Note: the PDK is modified. The flow below ran on ASAP7 with modified .lib files, in which the cells' delays, pin capacitances and power were randomly rescaled. The results are therefore not those of the original ASAP7. The other PDK files (.lef, .gds, wire RC) are unchanged.

`src/rtl/pipeline_hazard_ctrl.sv`:
```
// pipeline_hazard_ctrl
// Central stall/flush controller for the 5-stage pipeline. Merges D-cache
// miss stalls, load-use hazards and taken-branch flushes into one prioritized
// set of PC / IF/ID / ID/EX controls. A small FSM sequences each D-cache miss
// (RUN -> MISS -> RELEASE -> RUN) with a miss timeout into a sticky ERR state.
//
// Build option: define HAZ_PERF_CNT_EN to build the saturating performance
// counters. When undefined, the counter ports remain and are tied to zero.

module pipeline_hazard_ctrl #(
   parameter int unsigned ACK_TIMEOUT = 1023,
   parameter int unsigned CNT_W       = 16
) (
   input  logic             clk_i,
   input  logic             rst_i,
   input  logic [4:0]       ifid_rs_i,
   input  logic [4:0]       ifid_rt_i,
   input  logic             idex_memread_i,
   input  logic [4:0]       idex_rt_i,
   input  logic             branch_taken_i,
   input  logic             dmem_req_i,
   input  logic             dmem_hit_i,
   input  logic             dmem_ack_i,
   output logic             pc_write_o,
   output logic             ifid_write_o,
   output logic             ifid_flush_o,
   output logic             idex_bubble_o,
   output logic             memstall_o,
   output logic             err_o,
   output logic [CNT_W-1:0] stall_cnt_o,
   output logic [CNT_W-1:0] luse_cnt_o,
   output logic [CNT_W-1:0] flush_cnt_o
);

   // Miss counter only needs to reach ACK_TIMEOUT-1 before the timeout fires.
   localparam int unsigned MC_W = (ACK_TIMEOUT > 2) ? $clog2(ACK_TIMEOUT) : 1;
   localparam logic [MC_W-1:0] MISS_LAST = MC_W'(ACK_TIMEOUT - 1);

   localparam logic [1:0] ST_RUN     = 2'd0;
   localparam logic [1:0] ST_MISS    = 2'd1;
   localparam logic [1:0] ST_RELEASE = 2'd2;
   localparam logic [1:0] ST_ERR     = 2'd3;

   logic [1:0]      state_q;
   logic [1:0]      state_d;
   logic [MC_W-1:0] miss_cnt_q;
   logic            err_q;
   logic            luse_c;
   logic            memstall_c;

   // Miss sequencing state register.
   always_ff @(posedge clk_i or negedge rst_i) begin
      if (!rst_i) begin
         state_q <= ST_RUN;
      end else begin
         state_q <= state_d;
      end
   end

   // Next-state logic; an ack coinciding with the timeout cycle still releases.
   always_comb begin
      state_d = state_q;
      case (state_q)
         ST_RUN: begin
            if (dmem_req_i && !dmem_hit_i) begin
               state_d = ST_MISS;
            end
         end
         ST_MISS: begin
            if (dmem_ack_i) begin
               state_d = ST_RELEASE;
            end else if (miss_cnt_q == MISS_LAST) begin
               state_d = ST_ERR;
            end
         end
         ST_RELEASE: state_d = ST_RUN;
         ST_ERR:     state_d = ST_ERR;
         default:    state_d = ST_RUN;
      endcase
   end

   // Cycles spent waiting in MISS; cleared whenever the FSM is elsewhere.
   always_ff @(posedge clk_i or negedge rst_i) begin
      if (!rst_i) begin
         miss_cnt_q <= '0;
      end else if (state_q == ST_MISS && state_d == ST_MISS) begin
         miss_cnt_q <= miss_cnt_q + MC_W'(1);
      end else begin
         miss_cnt_q <= '0;
      end
   end

   // Sticky timeout flag, cleared only by reset.
   always_ff @(posedge clk_i or negedge rst_i) begin
      if (!rst_i) begin
         err_q <= 1'b0;
      end else if (state_d == ST_ERR) begin
         err_q <= 1'b1;
      end
   end

   assign err_o = err_q;

   // Hazard detection; RELEASE ignores the stale hit/miss of the retiring access.
   always_comb begin
      luse_c = idex_memread_i && (idex_rt_i != 5'd0) &&
               ((idex_rt_i == ifid_rs_i) || (idex_rt_i == ifid_rt_i));
      memstall_c = (state_q == ST_MISS) || (state_q == ST_ERR) ||
                   ((state_q == ST_RUN) && dmem_req_i && !dmem_hit_i);
   end

   // Prioritized pipeline controls: reset, memstall, load-use, branch, normal.
   always_comb begin
      pc_write_o    = 1'b1;
      ifid_write_o  = 1'b1;
      ifid_flush_o  = 1'b0;
      idex_bubble_o = 1'b0;
      memstall_o    = 1'b0;
      if (!rst_i) begin
         pc_write_o    = 1'b0;
         ifid_write_o  = 1'b0;
         ifid_flush_o  = 1'b1;
         idex_bubble_o = 1'b1;
      end else if (memstall_c) begin
         pc_write_o    = 1'b0;
         ifid_write_o  = 1'b0;
         memstall_o    = 1'b1;
      end else if (luse_c) begin
         pc_write_o    = 1'b0;
         ifid_write_o  = 1'b0;
         idex_bubble_o = 1'b1;
      end else if (branch_taken_i) begin
         ifid_flush_o  = 1'b1;
      end
   end

`ifdef HAZ_PERF_CNT_EN
   logic [CNT_W-1:0] stall_cnt_q;
   logic [CNT_W-1:0] luse_cnt_q;
   logic [CNT_W-1:0] flush_cnt_q;

   // Saturating event counters driven by the final prioritized controls.
   always_ff @(posedge clk_i or negedge rst_i) begin
      if (!rst_i) begin
         stall_cnt_q <= '0;
         luse_cnt_q  <= '0;
         flush_cnt_q <= '0;
      end else begin
         if (memstall_o && (stall_cnt_q != '1)) begin
            stall_cnt_q <= stall_cnt_q + CNT_W'(1);
         end
         if (idex_bubble_o && (luse_cnt_q != '1)) begin
            luse_cnt_q <= luse_cnt_q + CNT_W'(1);
         end
         if (ifid_flush_o && (flush_cnt_q != '1)) begin
            flush_cnt_q <= flush_cnt_q + CNT_W'(1);
         end
      end
   end

   assign stall_cnt_o = stall_cnt_q;
   assign luse_cnt_o  = luse_cnt_q;
   assign flush_cnt_o = flush_cnt_q;
`else
   assign stall_cnt_o = '0;
   assign luse_cnt_o  = '0;
   assign flush_cnt_o = '0;
`endif

endmodule

```
`config.mk`:
```
export PLATFORM = asap7
export DESIGN_NAME = pipeline_hazard_ctrl
export DESIGN_NICKNAME = d
export VERILOG_FILES = /design/src/rtl/pipeline_hazard_ctrl.sv
export SDC_FILE = /design/constraint.sdc
export NUM_CORES = 1
export LEC_CHECK = 0
export ABC_CLOCK_PERIOD_IN_PS = 260
export BUFFER_PORTS_ARGS = -buffer_cell BUFx2_ASAP7_75t_R
export CAP_MARGIN = 20
export CORE_UTILIZATION = 45
export CORNER = TC
export CTS_CLUSTER_SIZE = 28
export DETAILED_ROUTE_END_ITERATION = 10
export PLACE_DENSITY = 0.87
export RECOVER_POWER = 25
export SLEW_MARGIN = 20
export SYNTH_ARGS = -nofsm -noshare
export SYNTH_HDL_FRONTEND = slang
export SYNTH_SLANG_ARGS = --single-unit
export TC_NLDM_LIB_FILES = /design/modified/asap7sc7p5t_AO_RVT_TT_nldm_211120.lib /design/modified/asap7sc7p5t_INVBUF_RVT_TT_nldm_220122.lib /design/modified/asap7sc7p5t_OA_RVT_TT_nldm_211120.lib /design/modified/asap7sc7p5t_SIMPLE_RVT_TT_nldm_211120.lib /design/modified/asap7sc7p5t_SEQ_RVT_TT_nldm_220123.lib
```
`constraint.sdc`:
```
# times in ps, capacitances in fF
create_clock -name clk_i -period 260 [get_ports clk_i]
set_input_delay 26 -clock clk_i [delete_from_list [all_inputs] [get_ports clk_i]]
set_output_delay 26 -clock clk_i [all_outputs]
set_load 10 [all_outputs]
```
`asap7_excerpts/config.mk`:
```
# From asap7/config.mk (excerpt)
# A value set with ?= is a default, which the design's own settings replace.
export DONT_USE_CELLS          = *x1p*_ASAP7* *xp*_ASAP7*
export DONT_USE_CELLS          += SDF* ICG*
export PLACE_DENSITY ?= 0.60
export MIN_ROUTING_LAYER       ?= M2
export MIN_CLK_ROUTING_LAYER   ?= M4
export MAX_ROUTING_LAYER       ?= M7
```
`asap7_excerpts/tech.lef`:
```
# From asap7/lef/asap7_tech_1x_201209.lef (excerpt)
LAYER M2
  TYPE ROUTING ;
  DIRECTION HORIZONTAL ;
  WIDTH 0.018 ;
  PITCH 0.045 0.036 ;
END M2
LAYER M3
  TYPE ROUTING ;
  DIRECTION VERTICAL ;
  PITCH 0.036 ;
  WIDTH 0.018 ;
END M3
LAYER M4
  TYPE ROUTING ;
  DIRECTION HORIZONTAL ;
  PITCH 0.048 ;
  WIDTH 0.024 ;
END M4
LAYER M5
  TYPE ROUTING ;
  DIRECTION VERTICAL ;
  PITCH 0.048 ;
  WIDTH 0.024 ;
END M5
LAYER M6
  TYPE ROUTING ;
  DIRECTION HORIZONTAL ;
  PITCH 0.064 ;
  WIDTH 0.032 ;
END M6
LAYER M7
  TYPE ROUTING ;
  DIRECTION VERTICAL ;
  PITCH 0.064 ;
  WIDTH 0.032 ;
  TYPE ROUTING ;
  DIRECTION VERTICAL ;
END M7
# From asap7/lef/asap7sc7p5t_28_R_1x_220121a.lef (excerpt)
SITE asap7sc7p5t
  CLASS CORE ;
  SIZE 0.054 BY 0.270 ;
END asap7sc7p5t
```
`asap7_excerpts/setRC.tcl`:
```
# From asap7/setRC.tcl (excerpt)
# kohm/um and fF/um, for estimates until the routed wires are extracted.
set_layer_rc -layer M2 -resistance 4.62311E-02 -capacitance 1.84542E-01
set_layer_rc -layer M3 -resistance 3.63251E-02 -capacitance 1.53955E-01
set_layer_rc -layer M4 -resistance 2.03083E-02 -capacitance 1.89434E-01
set_layer_rc -layer M5 -resistance 1.93005E-02 -capacitance 1.71593E-01
set_layer_rc -layer M6 -resistance 1.18619E-02 -capacitance 1.76146E-01
set_layer_rc -layer M7 -resistance 1.25311E-02 -capacitance 1.47030E-01
set_wire_rc -signal -resistance 3.23151E-02 -capacitance 1.73323E-01
set_wire_rc -clock -resistance 5.13971E-02 -capacitance 1.44549E-01
```
`asap7_excerpts/modified/cells.lib`:
```
/* modified .lib: these are not the original PDK's values */
/* Excerpt of the modified library that the flow read. It holds, for a selection of cell families,
   the type with the most total area after synthesis of run 1. Some cells of the worst setup path
   after synthesis of run 1 are included. Delay tables are given for some arcs of that path, cut to
   the rows and columns near its slews and loads. Of an arc's conditions, only those that set its
   delay on the path are kept. Further tables are examples, with their first few index points only.
   All files have the units and conditions of the first. Everything else is left out. */
/* /design/modified/asap7sc7p5t_AO_RVT_TT_nldm_211120.lib (modified) */
library (asap7sc7p5t_AO_RVT_TT_nldm_211120) {
  delay_model : table_lookup;
  capacitive_load_unit (1,ff);
  leakage_power_unit : "1pW";
  time_unit : "1ps";
  voltage_unit : "1V";
  nom_voltage : 0.7;
  lu_table_template (delay_template_7x7_x1) {
    variable_1 : input_net_transition;
    variable_2 : total_output_net_capacitance;
  }
  cell (AO21x1_ASAP7_75t_R) {
    area : 0.08748;
    leakage_power () {
      value : 66.7332;
    }
    pin (Y) {
      direction : output;
      function : "(A1 * A2) + (B)";
      timing () {
        related_pin : "B";
        timing_sense : positive_unate;
        timing_type : combinational;
        when : "(!A1 * A2)";
        cell_rise (delay_template_7x7_x1) {
          index_1 ("5, 10");
          index_2 ("0.72, 1.44, 2.88");
          values ( \
            "9.76349, 11.9536, 16.0988", \
            "11.0154, 13.2098, 17.3649" \
          );
        }
      }
    }
    pin (A1) {
      direction : input;
      capacitance : 0.611627;
      rise_capacitance : 0.611627;
      fall_capacitance : 0.602227;
    }
    pin (A2) {
      direction : input;
      capacitance : 0.627022;
      rise_capacitance : 0.627022;
      fall_capacitance : 0.626571;
    }
    pin (B) {
      direction : input;
      capacitance : 0.627811;
      rise_capacitance : 0.620961;
      fall_capacitance : 0.627811;
    }
  }
}
/* /design/modified/asap7sc7p5t_INVBUF_RVT_TT_nldm_220122.lib (modified) */
library (asap7sc7p5t_INVBUF_RVT_TT_nldm_211120) {
  lu_table_template (delay_template_7x7_x1) {
    variable_1 : input_net_transition;
    variable_2 : total_output_net_capacitance;
  }
  power_lut_template (power_template_7x7_x1) {
    variable_1 : input_transition_time;
    variable_2 : total_output_net_capacitance;
  }
  cell (BUFx2_ASAP7_75t_R) {
    area : 0.0729;
    leakage_power () {
      value : 58.6632;
    }
    pin (Y) {
      direction : output;
      function : "A";
      timing () {
        related_pin : "A";
        timing_sense : positive_unate;
        timing_type : combinational;
        cell_rise (delay_template_7x7_x1) {
          index_1 ("20, 40, 80");
          index_2 ("5.76, 11.52");
          values ( \
            "17.3443, 23.6719", \
            "20.4176, 26.7723", \
            "24.5383, 30.9271" \
          );
        }
      }
      internal_power () {
        related_pin : "A";
        rise_power (power_template_7x7_x1) {
          index_1 ("5, 10, 20");
          index_2 ("1.44, 2.88");
          values ( \
            "0.180745, 0.189388", \
            "0.176954, 0.18488", \
            "0.169063, 0.174123" \
          );
        }
      }
    }
    pin (A) {
      direction : input;
      capacitance : 0.400709;
      rise_capacitance : 0.400709;
      fall_capacitance : 0.400672;
    }
  }
  cell (INVx1_ASAP7_75t_R) {
    area : 0.04374;
    leakage_power () {
      value : 28.6489;
    }
    pin (Y) {
      direction : output;
      function : "!A";
      timing () {
        related_pin : "A";
        timing_sense : negative_unate;
        timing_type : combinational;
        cell_rise (delay_template_7x7_x1) {
          index_1 ("5, 10");
          index_2 ("0.72, 1.44");
          values ( \
            "4.28243, 6.10158", \
            "5.3936, 7.20186" \
          );
        }
      }
    }
    pin (A) {
      direction : input;
      capacitance : 0.551736;
      rise_capacitance : 0.551736;
      fall_capacitance : 0.551486;
    }
  }
}
/* /design/modified/asap7sc7p5t_OA_RVT_TT_nldm_211120.lib (modified) */
library (asap7sc7p5t_OA_RVT_TT_nldm_211120) {
  lu_table_template (delay_template_7x7_x1) {
    variable_1 : input_net_transition;
    variable_2 : total_output_net_capacitance;
  }
  cell (OAI21x1_ASAP7_75t_R) {
    area : 0.11664;
    leakage_power () {
      value : 105.064;
    }
    pin (Y) {
      direction : output;
      function : "(!A1 * !A2) + (!B)";
      timing () {
        related_pin : "A1";
        timing_sense : negative_unate;
        timing_type : combinational;
        cell_rise (delay_template_7x7_x1) {
          index_1 ("5, 10, 20");
          index_2 ("0.72, 1.44");
          values ( \
            "6.19896, 7.90884", \
            "7.10916, 8.8362", \
            "8.99712, 10.8138" \
          );
        }
      }
    }
    pin (A1) {
      direction : input;
      capacitance : 1.1124;
      rise_capacitance : 1.1124;
      fall_capacitance : 1.09705;
    }
    pin (A2) {
      direction : input;
      capacitance : 0.952497;
      rise_capacitance : 0.952497;
      fall_capacitance : 0.952422;
    }
    pin (B) {
      direction : input;
      capacitance : 1.25069;
      rise_capacitance : 1.24855;
      fall_capacitance : 1.25069;
    }
  }
}
/* /design/modified/asap7sc7p5t_SIMPLE_RVT_TT_nldm_211120.lib (modified) */
library (asap7sc7p5t_SIMPLE_RVT_TT_nldm_211120) {
  lu_table_template (delay_template_7x7_x1) {
    variable_1 : input_net_transition;
    variable_2 : total_output_net_capacitance;
  }
  power_lut_template (power_template_7x7_x1) {
    variable_1 : input_transition_time;
    variable_2 : total_output_net_capacitance;
  }
  cell (AND3x1_ASAP7_75t_R) {
    area : 0.08748;
    leakage_power () {
      value : 45.342;
    }
    pin (Y) {
      direction : output;
      function : "(A * B * C)";
      timing () {
        related_pin : "C";
        timing_sense : positive_unate;
        timing_type : combinational;
        cell_rise (delay_template_7x7_x1) {
          index_1 ("10, 20");
          index_2 ("5.76, 11.52, 23.04");
          values ( \
            "37.0417, 55.3366, 91.688", \
            "38.4174, 56.7079, 93.0552" \
          );
        }
      }
    }
    pin (A) {
      direction : input;
      capacitance : 0.583857;
      rise_capacitance : 0.583211;
      fall_capacitance : 0.583857;
    }
    pin (B) {
      direction : input;
      capacitance : 0.547485;
      rise_capacitance : 0.547485;
      fall_capacitance : 0.53569;
    }
    pin (C) {
      direction : input;
      capacitance : 0.546767;
      rise_capacitance : 0.546767;
      fall_capacitance : 0.533884;
    }
  }
  cell (NAND2x1_ASAP7_75t_R) {
    area : 0.08748;
    leakage_power () {
      value : 55.6537;
    }
    pin (Y) {
      direction : output;
      function : "(!A) + (!B)";
      timing () {
        related_pin : "B";
        timing_sense : negative_unate;
        timing_type : combinational;
        cell_rise (delay_template_7x7_x1) {
          index_1 ("10, 20");
          index_2 ("0.72, 1.44, 2.88");
          values ( \
            "7.72312, 10.0081, 14.4721", \
            "10.1144, 12.7527, 17.2151" \
          );
        }
      }
    }
    pin (A) {
      direction : input;
      capacitance : 0.990183;
      rise_capacitance : 0.990183;
      fall_capacitance : 0.953971;
    }
    pin (B) {
      direction : input;
      capacitance : 0.990331;
      rise_capacitance : 0.988843;
      fall_capacitance : 0.990331;
    }
  }
  cell (NOR2x1_ASAP7_75t_R) {
    area : 0.08748;
    leakage_power () {
      value : 29.5426;
    }
    pin (Y) {
      direction : output;
      function : "(!A * !B)";
      timing () {
        related_pin : "A";
        timing_sense : negative_unate;
        timing_type : combinational;
        cell_rise (delay_template_7x7_x1) {
          index_1 ("5, 10");
          index_2 ("0.72, 1.44, 2.88");
          values ( \
            "5.69764, 7.42002, 10.8131", \
            "6.6207, 8.35668, 11.7674" \
          );
        }
      }
    }
    pin (A) {
      direction : input;
      capacitance : 0.941278;
      rise_capacitance : 0.905918;
      fall_capacitance : 0.941278;
    }
    pin (B) {
      direction : input;
      capacitance : 0.956149;
      rise_capacitance : 0.956149;
      fall_capacitance : 0.953827;
    }
  }
  cell (OR5x1_ASAP7_75t_R) {
    area : 0.11664;
    leakage_power () {
      value : 33.8017;
    }
    pin (Y) {
      direction : output;
      function : "(A) + (B) + (C) + (D) + (E)";
      timing () {
        related_pin : "E";
        timing_sense : positive_unate;
        timing_type : combinational;
        cell_fall (delay_template_7x7_x1) {
          index_1 ("5, 10");
          index_2 ("0.72, 1.44, 2.88");
          values ( \
            "39.5225, 43.4876, 49.7899", \
            "40.4812, 44.4144, 50.7531" \
          );
        }
      }
    }
    pin (A) {
      direction : input;
      capacitance : 0.444328;
      rise_capacitance : 0.444328;
      fall_capacitance : 0.443155;
    }
    pin (B) {
      direction : input;
      capacitance : 0.403914;
      rise_capacitance : 0.394014;
      fall_capacitance : 0.403914;
    }
    pin (C) {
      direction : input;
      capacitance : 0.402485;
      rise_capacitance : 0.392302;
      fall_capacitance : 0.402485;
    }
    pin (D) {
      direction : input;
      capacitance : 0.403027;
      rise_capacitance : 0.393055;
      fall_capacitance : 0.403027;
    }
    pin (E) {
      direction : input;
      capacitance : 0.435112;
      rise_capacitance : 0.424418;
      fall_capacitance : 0.435112;
    }
  }
  cell (TIEHIx1_ASAP7_75t_R) {
    area : 0.04374;
    leakage_power () {
      value : 0.569941;
    }
    pin (H) {
      direction : output;
      function : "1";
    }
  }
  cell (XOR2x2_ASAP7_75t_R) {
    area : 0.16038;
    leakage_power () {
      value : 157.935;
    }
    pin (Y) {
      direction : output;
      function : "(A * !B) + (!A * B)";
      timing () {
        related_pin : "A";
        timing_sense : positive_unate;
        timing_type : combinational;
        when : "!B";
        cell_rise (delay_template_7x7_x1) {
          index_1 ("5, 10, 20");
          index_2 ("1.44, 2.88");
          values ( \
            "13.4384, 15.7175", \
            "14.1422, 16.4197", \
            "15.4471, 17.714" \
          );
        }
      }
      internal_power () {
        related_pin : "B";
        when : "!A";
        rise_power (power_template_7x7_x1) {
          index_1 ("5, 10");
          index_2 ("1.44, 2.88");
          values ( \
            "0.279263, 0.287997", \
            "0.275311, 0.284527" \
          );
        }
      }
    }
    pin (A) {
      direction : input;
      capacitance : 1.06817;
      rise_capacitance : 0.973411;
      fall_capacitance : 1.06817;
    }
    pin (B) {
      direction : input;
      capacitance : 1.12756;
      rise_capacitance : 1.12756;
      fall_capacitance : 1.11863;
    }
  }
}
/* /design/modified/asap7sc7p5t_SEQ_RVT_TT_nldm_220123.lib (modified) */
library (asap7sc7p5t_SEQ_RVT_TT_nldm_220123) {
  lu_table_template (delay_template_7x7) {
    variable_1 : input_net_transition;
    variable_2 : total_output_net_capacitance;
  }
  power_lut_template (passive_power_template_7x1) {
    variable_1 : input_transition_time;
  }
  cell (DFFASRHQNx1_ASAP7_75t_R) {
    area : 0.37908;
    leakage_power () {
      value : 201.988;
    }
    pin (QN) {
      direction : output;
      function : "IQN";
      timing () {
        related_pin : "CLK";
        timing_sense : non_unate;
        timing_type : rising_edge;
        cell_rise (delay_template_7x7) {
          index_1 ("5, 10, 20");
          index_2 ("0.72, 1.44");
          values ( \
            "32.823, 36.1425", \
            "33.9268, 37.2452", \
            "36.0743, 39.4037" \
          );
        }
      }
    }
    pin (CLK) {
      direction : input;
      capacitance : 0.379577;
      rise_capacitance : 0.379577;
      fall_capacitance : 0.378099;
      internal_power () {
        when : "(!D * !RESETN * !SETN * !QN)";
        rise_power (passive_power_template_7x1) {
          index_1 ("5, 10, 20");
          values ( \
            "0.275024, 0.272031, 0.267005" \
          );
        }
      }
    }
    pin (D) {
      direction : input;
      capacitance : 0.460577;
      rise_capacitance : 0.460577;
      fall_capacitance : 0.458179;
    }
    pin (RESETN) {
      direction : input;
      capacitance : 0.606628;
      rise_capacitance : 0.606628;
      fall_capacitance : 0.604606;
    }
    pin (SETN) {
      direction : input;
      capacitance : 0.885149;
      rise_capacitance : 0.883337;
      fall_capacitance : 0.885149;
    }
    ff (IQN,IQNN) {
      clear : "!SETN";
      clocked_on : "CLK";
      next_state : "!D";
      preset : "!RESETN";
    }
  }
}
```
The following results are with the modified .lib, not the original.
Word-level counts from Yosys, hierarchy flattened:

Cells that the tools add are included.

* eq/ne operators: 8
* add/subtract/negate cells: 1
* mux-type cells: 17
* reductions and logical operators: 12

Operators with widths (number)
* two-way mux 1 bit: 12
* adder 10 x 1 -> 10 bit, second input constant: 1
* == test 10 bit, second input constant: 1
* == test 5 bit: 2
* two-way mux 10 bit: 1
* case mux 2 bit (4 select lines): 1
* == test 2 bit, second input constant: 3
* logical AND 1 bit: 6
* two-way mux 2 bit: 3
* nonzero test 5 bit: 1
* == test 2 x 1 -> 1 bit, second input constant: 2
* logical OR 1 bit: 3
* logical NOT 2 bit: 1
* logical NOT 1 bit: 1

* output and inout bits: 54
* logic and storage cells: 41
* bits of input ports: 22
* flip-flop bits (word level): 13

Depth between registers and ports, before layout:

Gate-level depths: netlist of run 1.

* word-level depth: 7
* depth in mapped cells: 6
* depth with buffers taken out: 4

Worst setup path after synthesis of run 1:

No wires, ideal clock.

* path kind: input -> output
* start: in idex_rt_i[3]
* end: out pc_write_o
* stages: 5
* data required time: 234.0 ps
* slack: 62.6 ps
* data arrival time: 171.4 ps
* buffers on the path: 1
* path through: OR5x1 > NAND2x1 > AO21x1 > AND3x1 > BUFx2

* cells in the longest elaborated chain, start to end: 6
* elaborated cells between the ends (all ways): 9
* those cells by class: eq/ne: 2; mux: 3; reduce/logical: 4

Ends and longest elaborated chain
* from (decl): RTL line 19 `input logic [4:0] idex_rt_i,`
* == test 5 bit / nonzero test 5 bit (equally long branches): RTL line 107, 106
* logical OR 1 bit / logical AND 1 bit (equally long branches): RTL line 107, 106
* logical AND 1 bit (*): RTL line 106 `luse_c = idex_memread_i && (idex_rt_i != 5'd0) &&`
* two-way mux 1 bit (*) (3 in series)
* to (decl): RTL line 24 `output logic pc_write_o,`

Every way passes the cells marked *; elsewhere a longest branch is shown, timed or not.

Worst setup path in the final report of run 1:

* start: reg miss_cnt_q[0]
* end: reg miss_cnt_q[9]

* cells in the longest elaborated chain, start to end: 7
* elaborated cells between the ends (all ways): 8
* those cells by class: add/sub: 1; eq/ne: 2; mux: 4; reduce/logical: 1

Ends and longest elaborated chain
* from (decl): RTL line 46 `logic [MC_W-1:0] miss_cnt_q;`
* from (signal assigned): RTL line 87 `miss_cnt_q <= miss_cnt_q + MC_W'(1);`
* == test 10 bit: RTL line 72 `end else if (miss_cnt_q == MISS_LAST) begin`
* two-way mux 2 bit: RTL line 72
* two-way mux 2 bit: RTL line 70 `if (dmem_ack_i) begin`
* case mux 2 bit (4 select lines): RTL line 63 `case (state_q)`
* == test 2 x 1 -> 1 bit: RTL line 86 `end else if (state_q == ST_MISS && state_d == ST_MISS) begin`
* logical AND 1 bit: RTL line 86
* two-way mux 10 bit (*): RTL line 86

Marks and branches as above.
A chain may end at the register's enable or synchronous reset.

Use of the excerpt's cells after synthesis of run 1:

Instances and area
* DFFASRHQNx1: number 13, total area 4.928 µm²
* BUFx2: number 50, total area 3.645 µm²
* XOR2x2: number 13, total area 2.085 µm²
* AND3x1: number 10, total area 0.875 µm²
* OR5x1: number 6, total area 0.700 µm²
* NAND2x1: number 6, total area 0.525 µm²
* AO21x1: number 4, total area 0.350 µm²
* OAI21x1: number 3, total area 0.350 µm²
* INVx1: number 7, total area 0.306 µm²
* NOR2x1: number 3, total area 0.262 µm²
* TIEHIx1: number 1, total area 0.044 µm²
* other types (9): number 15, total area 1.545 µm²
* total: number 131, total area 15.615 µm²

Cell delays on the worst setup path before layout of run 1:

No wires, ideal clock.

* path kind: input -> output
* input arrival: 26.0 ps

Arcs
* OR5x1: timing arc E -> Y, edge in and out fall -> fall, slew at the input 0.0 ps, load capacitance 1.52 fF, cell delay 42.9 ps, arrival at the output 68.9 ps
* NAND2x1: timing arc B -> Y, edge in and out fall -> rise, slew at the input 19.4 ps, load capacitance 0.62 fF, cell delay 9.6 ps, arrival at the output 78.5 ps
* AO21x1: timing arc B -> Y, edge in and out rise -> rise, slew at the input 9.6 ps, load capacitance 1.16 fF, cell delay 12.3 ps, arrival at the output 90.8 ps
* AND3x1: timing arc C -> Y, edge in and out rise -> rise, slew at the input 10.5 ps, load capacitance 10.40 fF, cell delay 51.8 ps, arrival at the output 142.6 ps
* BUFx2: timing arc A -> Y, edge in and out rise -> rise, slew at the input 75.7 ps, load capacitance 10.00 fF, cell delay 28.8 ps, arrival at the output 171.4 ps

* data arrival time: 171.4 ps
* data required time: 234.0 ps
* slack: 62.6 ps

The following results are with the modified .lib, not the original.
==> metrics.md, run 1 <==
| Metric | Value |
|---|---|
| Die Y | `just under 8 um` |
| Worst path max stage delay | `approximately 55 ps` |
| Largest net degree at the start of global routing | `16` |
| Critical R2R Capture | `miss_cnt_q[9]$_DFF_PN0_` |
| Setup repair bufs after CTS | `0` |
| PostCTS Resize Cnt | `0` |
| Grt ovf | `0` |
| Seq cells post-synth | `13` |
| I/O Buffers | `27` |
| Crit-path max FO | `6` |
| Period utilization | `between 70% and 80%` |
| Rel. slew slack | `around four fifths` |
| Synth cell types | `20` |
| WS Path Type | `flip-flop to flip-flop` |
| Stages on worst setup path | `4` |
| CTS Buf Count | `3` |
| Diode count | `0` |
| CP startpoint | `miss_cnt_q[0]$_DFF_PN0_` |
| Fin crit period | `about 200 ps` |
| RSZ-0062 raised after global routing | `no` |
| CP Data Required Time | `between 200 and 300 ps` |
| Initial core utilization | `47.2%` |
| Post-CTS Hold Buffers | `0` |
| Max IR drop VDD | `between 4000 and 5000 uV` |
| Die area | `around 62 um2` |
| Sequential area share after synthesis | `between 30% and 40%` |
| DRC | `0` |
| Worst-Skew Late Latency | `roughly 20 ps` |
| Cells on worst reg2reg path | `4` |
| Die width | `7.89 um` |
| Hold Slack | `approximately 5 ps` |
| Clock Sinks | `13` |
| Max_cap viols | `0` |
| Cell Area, Synth | `between 15 and 20 um2` |
| Global-route wire length before repair | `409 um` |
| Fmax | `between 5 and 6 GHz` |
| Total Power | `approximately 140 uW` |
| Final Skew | `about 1.2 ps` |
| Critical path endpoint category | `flip-flop` |
| Fin nets | `193` |
| P&R area growth vs syn | `14.6%` |
| I/O pin count | `76` |
| Pins Over Slew Limit | `0` |
| Worst reg2reg path startpoint | `miss_cnt_q[0]$_DFF_PN0_` |
| XOR/XNOR share of the synthesized area | `13.4%` |
| Reg-to-reg setup timing slack | `61 ps` |
| Syn Inst Count | `between 100 and 150` |
| Vias/cell | `approximately 4.8` |
| Leak | `roughly 6.0 nW` |
| Worst setup endpoint | `miss_cnt_q[9]$_DFF_PN0_` |
| DP HPWL | `~230 um` |
| Min-Delay Path Class | `input port to asynchronous set/reset pin` |
| CTS Buffer Depth | `2` |
| P per Cell Area | `roughly 8000 nW/um2` |
| Worst EP arrival | `209 ps` |
| GP Congestion | `just over 0.5` |
| Slew @ Worst Pin | `around 60 ps` |
| Final Core Density | `54.1%` |
| Avg Cell Area, Syn | `0.119 um2` |
| CP bufs+invs | `0` |
| Core Area | `roughly 33 um2` |
| TritonRoute pass-1 iters | `2` |
| Worst path cell trace | `OR5x1, OR5x1, XOR2x2, AND2x4` |
| Post-synthesis adder-cell area fraction | `0%` |
| Share of cells above drive strength 1 | `30.6%` |
| Status | `complete, no violations` |
| Largest family of logic cells by synthesized area | `buffers and inverters` |
| Detailed-route via count | `just over 1000` |
| Setup violators final | `0` |
| DRT iter0 DRCs | `28` |
| H-Tree Depth | `1` |
| Vias in the first global route | `roughly 1100` |
| Site Rows | `21` |
| Antenna Violating Nets Remaining | `0` |
| Worst setup SP type | `flip-flop` |
| Routed length per instance | `approximately 1.2 um` |
| Root buf cell | `BUFx2` |
| Fraction of the mapped netlist area in simple logic gates | `22.4%` |
| Critical-path top delay cell | `OR5x1` |
| CTS tree | `done` |
| Most frequent cells in the layout | `TIELOx1, BUFx2, XOR2x2, DFFASRHQNx1, TIEHIx1` |
| Clock slew at reported path FFs | `roughly 11 ps` |
| Routed WL | `257 um` |
| Overall routing resource usage | `5.20%` |
| Fin. Hold Viols | `0` |
| Synth warn | `1` |
| Setup ws final | `around 60 ps` |
| Most used cell, CP | `OR5x1` |
| Post-synthesis compound-gate area fraction | `under 10%` |
| Pre-CTS WS | `a little over 60 ps` |
| CP top delay family | `simple AND/OR/NAND/NOR gates` |
| TNS Setup | `0 ps` |
| Commonest non-fill, non-tap cell in the layout | `TIELOx1` |
## final cells by class
cell class | instances | area [um2]
repair buffers | 27 | 1.97
multi-input cells | 58 | 6.50
clock buffers | 4 | 0.292
inverters | 7 | 0.306
tie cells | 61 | 2.67
fillers | 186 | 15.2
flip-flops and latches | 13 | 4.93
well taps | 42 | 1.22
## cell usage after synthesis, drive strengths merged
| master | instances | area [um2] |
|---|---|---|
| AND4 | 1 | 0.102 |
| XOR2 | 13 | 2.08 |
| NAND2 | 6 | 0.525 |
| INV | 7 | 0.306 |
| OAI21 | 3 | 0.350 |
| OA31 | 1 | 0.219 |
| NOR2 | 3 | 0.262 |
| OR4 | 1 | 0.102 |
| OR3 | 3 | 0.262 |
| DFFASRHQN | 13 | 4.93 |
| AND3 | 10 | 0.875 |
| AND2 | 5 | 0.496 |
| TIEHI | 1 | 0.0437 |
| OR2 | 2 | 0.175 |
| OR5 | 6 | 0.700 |
| BUF | 51 | 3.79 |
| TIELO | 1 | 0.0437 |
| AO21 | 4 | 0.350 |
## cells by family (layout without fill, tap and decap cells)
family,after synthesis,count (layout)
compound gates,8,8
simple gates,37,37
flops,13,13
buf+inv,58,38
other cells,2,61
xor+xnor,13,13
## layer usage
| layer | track usage [%] | up-vias | routed length [um] |
|---|---|---|---|
| M7 | 0 | - | 0 |
| M6 | 0 | 0 | 0 |
| M5 | 4.32 | 0 | 31 |
| M4 | 5.00 | 41 | 45 |
| M3 | 8.72 | 95 | 102 |
| M2 | 8.34 | 480 | 77 |
| M1 | - | 393 | - |
## power by group
part / leakage, nW / switching [mW] / internal (mW)
combinational: 4.49 / 0.0561 / 0.0143
sequential: 1.42 / 0 / 0.0374
clock: 0.117 / 0.0157 / 0.0164
## state kept, by name (all words and copies together), names as in the netlist
register / flops
err_o: 1
miss_cnt_q: 10
state_q: 2
## worst min-delay path by stage
stage	slack, ps	startpoint	endpoint	depth (start not counted)
floorplan	12	rst_i	err_o$_DFFE_PN0P_	0
finish	5	rst_i	state_q[1]$_DFF_PN0_	1
global placement	28	rst_i	state_q[1]$_DFF_PN0_	1
detailed placement	28	rst_i	state_q[1]$_DFF_PN0_	1
global route	6	rst_i	state_q[1]$_DFF_PN0_	1
CTS	5	rst_i	state_q[1]$_DFF_PN0_	1
## worst reg2reg max path: cells and delay by family (launching register included)
| kind | cells | stage delay (ps) |
|---|---|---|
| simple gates | 3 | 118 |
| flops | 1 | 49 |
| xor+xnor | 1 | 22 |
## through the flow
stage | cells | cell area [um2]
final | 212 | 17.9
after global routing | 212 | 17.9
after CTS | 212 | 17.9
after detailed placement | 208 | 17.6
after global placement | 208 | 17.6
after floorplan | 190 | 18.2
Power figures use the tool's default switching activity.
==> run 2: changes to the inputs <==
Settings changed: ABC_AREA from default to 1, ABC_CLOCK_PERIOD_IN_PS 260 to 161, CORE_UTILIZATION 45 to 43, PLACE_DENSITY 0.87 to 0.84.
Clock period 260 ps to 161 ps, I/O delays scaled along.
The following results are with the modified .lib, not the original.
==> metrics.md, run 2 <==
| Metric | Value |
|---|---|
| Fin nets | `223 (+16%)` |
| P per Cell Area | `13500 nW/um2 (+72%)` |
| CTS Buffer Depth | `2 (unchanged)` |
| Overall routing resource usage | `5.18% (-0.014 points)` |
| Top FF cell, synth | `DFFASRHQNx1` |
| Initial core utilization | `44.2% (-3.0 points)` |
| Min-Delay Path Class | `input port to asynchronous set/reset pin` |
| Avg Cell Area, Syn | `0.119 um2 (about the same)` |
| Max IR drop VDD | `2010 uV (-51%)` |
| Seq cells post-synth | `13 (unchanged)` |
| Cell Area, Synth | `18.7 um2 (+20%)` |
| Global-route wire length before repair | `479 um (+17%)` |
| Root buf cell | `BUFx2` |
| Fraction of registers with async set/reset | `100% (unchanged)` |
| Vias/cell | `4.42 (-7.1%)` |
| Largest register FFs | `10 (unchanged)` |
| RSZ-0062 raised after global routing | `no` |
| CTS Buf Count | `3 (unchanged)` |
| Final Skew | `1.27 ps (+0.0635 ps)` |
| Site Rows | `24 (+14%)` |
| M3 WL | `145 um (+42%)` |
| Worst-Skew Late Latency | `21 ps (about the same)` |
| Total Power | `290 uW (+110%)` |
| I/O Buffers | `27 (unchanged)` |
| Critical path endpoint category | `primary output` |
| Synth cell types | `25 (+25%)` |
| Non-filler instance count after layout | `248 (+17%)` |
| Vias in the first global route | `1142 (+7.0%)` |
| Clock Sinks | `13 (unchanged)` |
| Status | `complete, no violations` |
| Core Area | `42.3 um2 (+28%)` |
| Die area | `73.9 um2 (+19%)` |
| GP Congestion | `0.501 (-1.0%)` |
| Filler cells | `266 (+43%)` |
| Max_cap viols | `0 (unchanged)` |
| DRC | `0 (unchanged)` |
| Routed WL | `290 um (+13%)` |
| Pins Over Slew Limit | `0 (unchanged)` |
| Most frequent cells in the layout | `TIELOx1, BUFx2, INVx1, DFFASRHQNx1, TIEHIx1` |
| DP HPWL | `264 um (+16%)` |
| H-Tree Depth | `1 (unchanged)` |
| Die width | `8.60 um (+8.9%)` |
| Worst setup SP type | `flip-flop` |
| Reg-to-reg setup timing slack | `23 ps (-38 ps)` |
| I/O pin count | `76 (unchanged)` |
| Leak | `7.17 nW (+19%)` |
| P&R area growth vs syn | `15.1%` |
| TritonRoute pass-1 iters | `2 (unchanged)` |
| Wire length on M4 | `38 um (-16%)` |
| Placed Cells | `243 (+17%)` |
| Post-synth top cells | `BUFx2, INVx1, DFFASRHQNx1` |
| Fin. Hold Viols | `0 (unchanged)` |
| Fmax | `~6.7 GHz` |
| Post-synth top area cell | `DFFASRHQNx1` |
| Commonest non-fill, non-tap cell in the layout | `TIELOx1` |
| DRT iter0 DRCs | `17 (-39%)` |
| Antenna Violating Nets Remaining | `0 (unchanged)` |
| Sequential area share after synthesis | `26.3% (-5.2 points)` |
| CTS tree | `done` |
| Top cells by area, synth | `DFFASRHQNx1, BUFx2, NOR2x2` |
| Setup violators final | `0 (unchanged)` |
| WS Path Type | `flip-flop to primary output` |
| Largest net degree at the start of global routing | `16 (unchanged)` |
| Syn Inst Count | `157 (+20%)` |
| Rel. slew slack | `88.3% (+7.1 points)` |
| Largest Register | `miss_cnt_q` |
| Wire length on M2 | `86 um (+12%)` |
| Die Y | `8.60 um (+8.9%)` |
| Most common cell in the netlist | `BUFx2` |
| Diode count | `0 (unchanged)` |
| CP Data Required Time | `145 ps (-125 ps)` |
| Period utilization | `a little over 90%` |
| Share of cells above drive strength 1 | `36.5% (+5.9 points)` |
| Routed length per instance | `1.17 um (-3.5%)` |
| Fin crit period | `between 100 and 150 ps` |
| Crit-path max FO | `3 (-3)` |
| Grt ovf | `0 (unchanged)` |
| Detailed-route via count | `1096 (+8.6%)` |
| Synth warn | `1 (unchanged)` |
| Slew @ Worst Pin | `37.4 ps (-22.7 ps)` |
| TNS Setup | `0 ps (unchanged)` |
| Clock slew at reported path FFs | `12 ps (about the same)` |
| Worst EP arrival | `133 ps (-76 ps)` |
| Yosys top cell area share | `26.3% (-5.2 points)` |
run 2: changes by cell type after synthesis, sizes merged, moves of 2 or more:
cell,previous run,this run
AND2,5,3
AND3,10,3
BUF,51,49
INV,7,24
NAND2,6,9
NOR2,3,21
NOR3,0,5
OA21,0,3
OAI21,3,6
OR2,2,0
OR3,3,0
OR5,6,0
XNOR2,0,9
XOR2,13,5
run 2: metrics by stage:
| step | utilization [%] | area, um2 | hold slack [ps] | setup WS [ps] |
|---|---|---|---|---|
| floorplan | - | 21.3 | 2.56 | 4.14 |
| global placement | 50.0 | 21.2 | 25.0 | 26.4 |
| detailed placement | 50.0 | 21.2 | 25.6 | 23.6 |
| CTS | 50.7 | 21.5 | 1.81 | 4.41 |
| global route | 50.9 | 21.5 | 6.29 | 5.31 |
| finish | 50.9 | 21.5 | 5.13 | 11.8 |
run 2: cell type report:
type / count / area, um2 / share of cell area (%)
tie cells: 61 / 2.67 / 12.4
multi-input cells: 69 / 8.91 / 41.4
inverters: 24 / 1.21 / 5.62
well taps: 48 / 1.40 / 6.50
clock buffers: 4 / 0.292 / 1.35
flip-flops and latches: 13 / 4.93 / 22.9
repair buffers: 29 / 2.13 / 9.88
run 2: cells by family after synthesis:
family	after synthesis	synth area share, %
AOI/OAI and AO/OA	14	8.03
xor gates and xnor gates	14	12.1
DFF	13	26.3
and+or+nand+nor	41	27.5
buffers and inverters	73	25.6
other	2	0.468
run 2: final timing paths:
kind	startpoint	endpoint	depth (start not counted)
worst max register to register	miss_cnt_q[0]$_DFF_PN0_	miss_cnt_q[6]$_DFF_PN0_	6
worst max-delay path	state_q[0]$_DFF_PN0_	ifid_flush_o	6
min in group clk_i	dmem_ack_i	state_q[0]$_DFF_PN0_	3
worst min-delay path	rst_i	miss_cnt_q[6]$_DFF_PN0_	2
max in group asynchronous	rst_i	state_q[1]$_DFF_PN0_	2
worst min register to register	err_o$_DFFE_PN0P_	err_o$_DFFE_PN0P_	1
run 2: worst max-delay path, stage by stage (launching register included):
cell	delay [ps]
DFFASRHQNx1	37
INVx1	9
AO21x1	22
NOR2x1	9
OAI21x1	8
OAI21x1	6
BUFx2	19
run 2: where the power goes:
| group | internal, mW | leakage (nW) | total [mW] | switching, mW |
|---|---|---|---|---|
| Sequential | 0.0648 | 1.36 | 0.0683 | 0.00354 |
| Combinational | 0.0417 | 5.70 | 0.169 | 0.127 |
| Clock | 0.0265 | 0.117 | 0.0531 | 0.0267 |
| Total | 0.133 | 7.17 | 0.290 | 0.157 |
run 2: repair_timing:
action / CTS / global route
resized for setup: 0 / 0
setup buffers: 0 / 1
hold buffers: 0 / 0
endpoints found under the setup margin: 0 / 3
run 2: per-layer routing:
metal / vias up / track usage (%) / share of wire (%)
M3: 84 / 10.8 / 50
M6: 0 / 0 / 0
M2: 526 / 7.98 / 30
M4: 46 / 4.33 / 13
M1: 440 / - / -
M5: 0 / 2.30 / 6.6
M7: - / 0 / 0
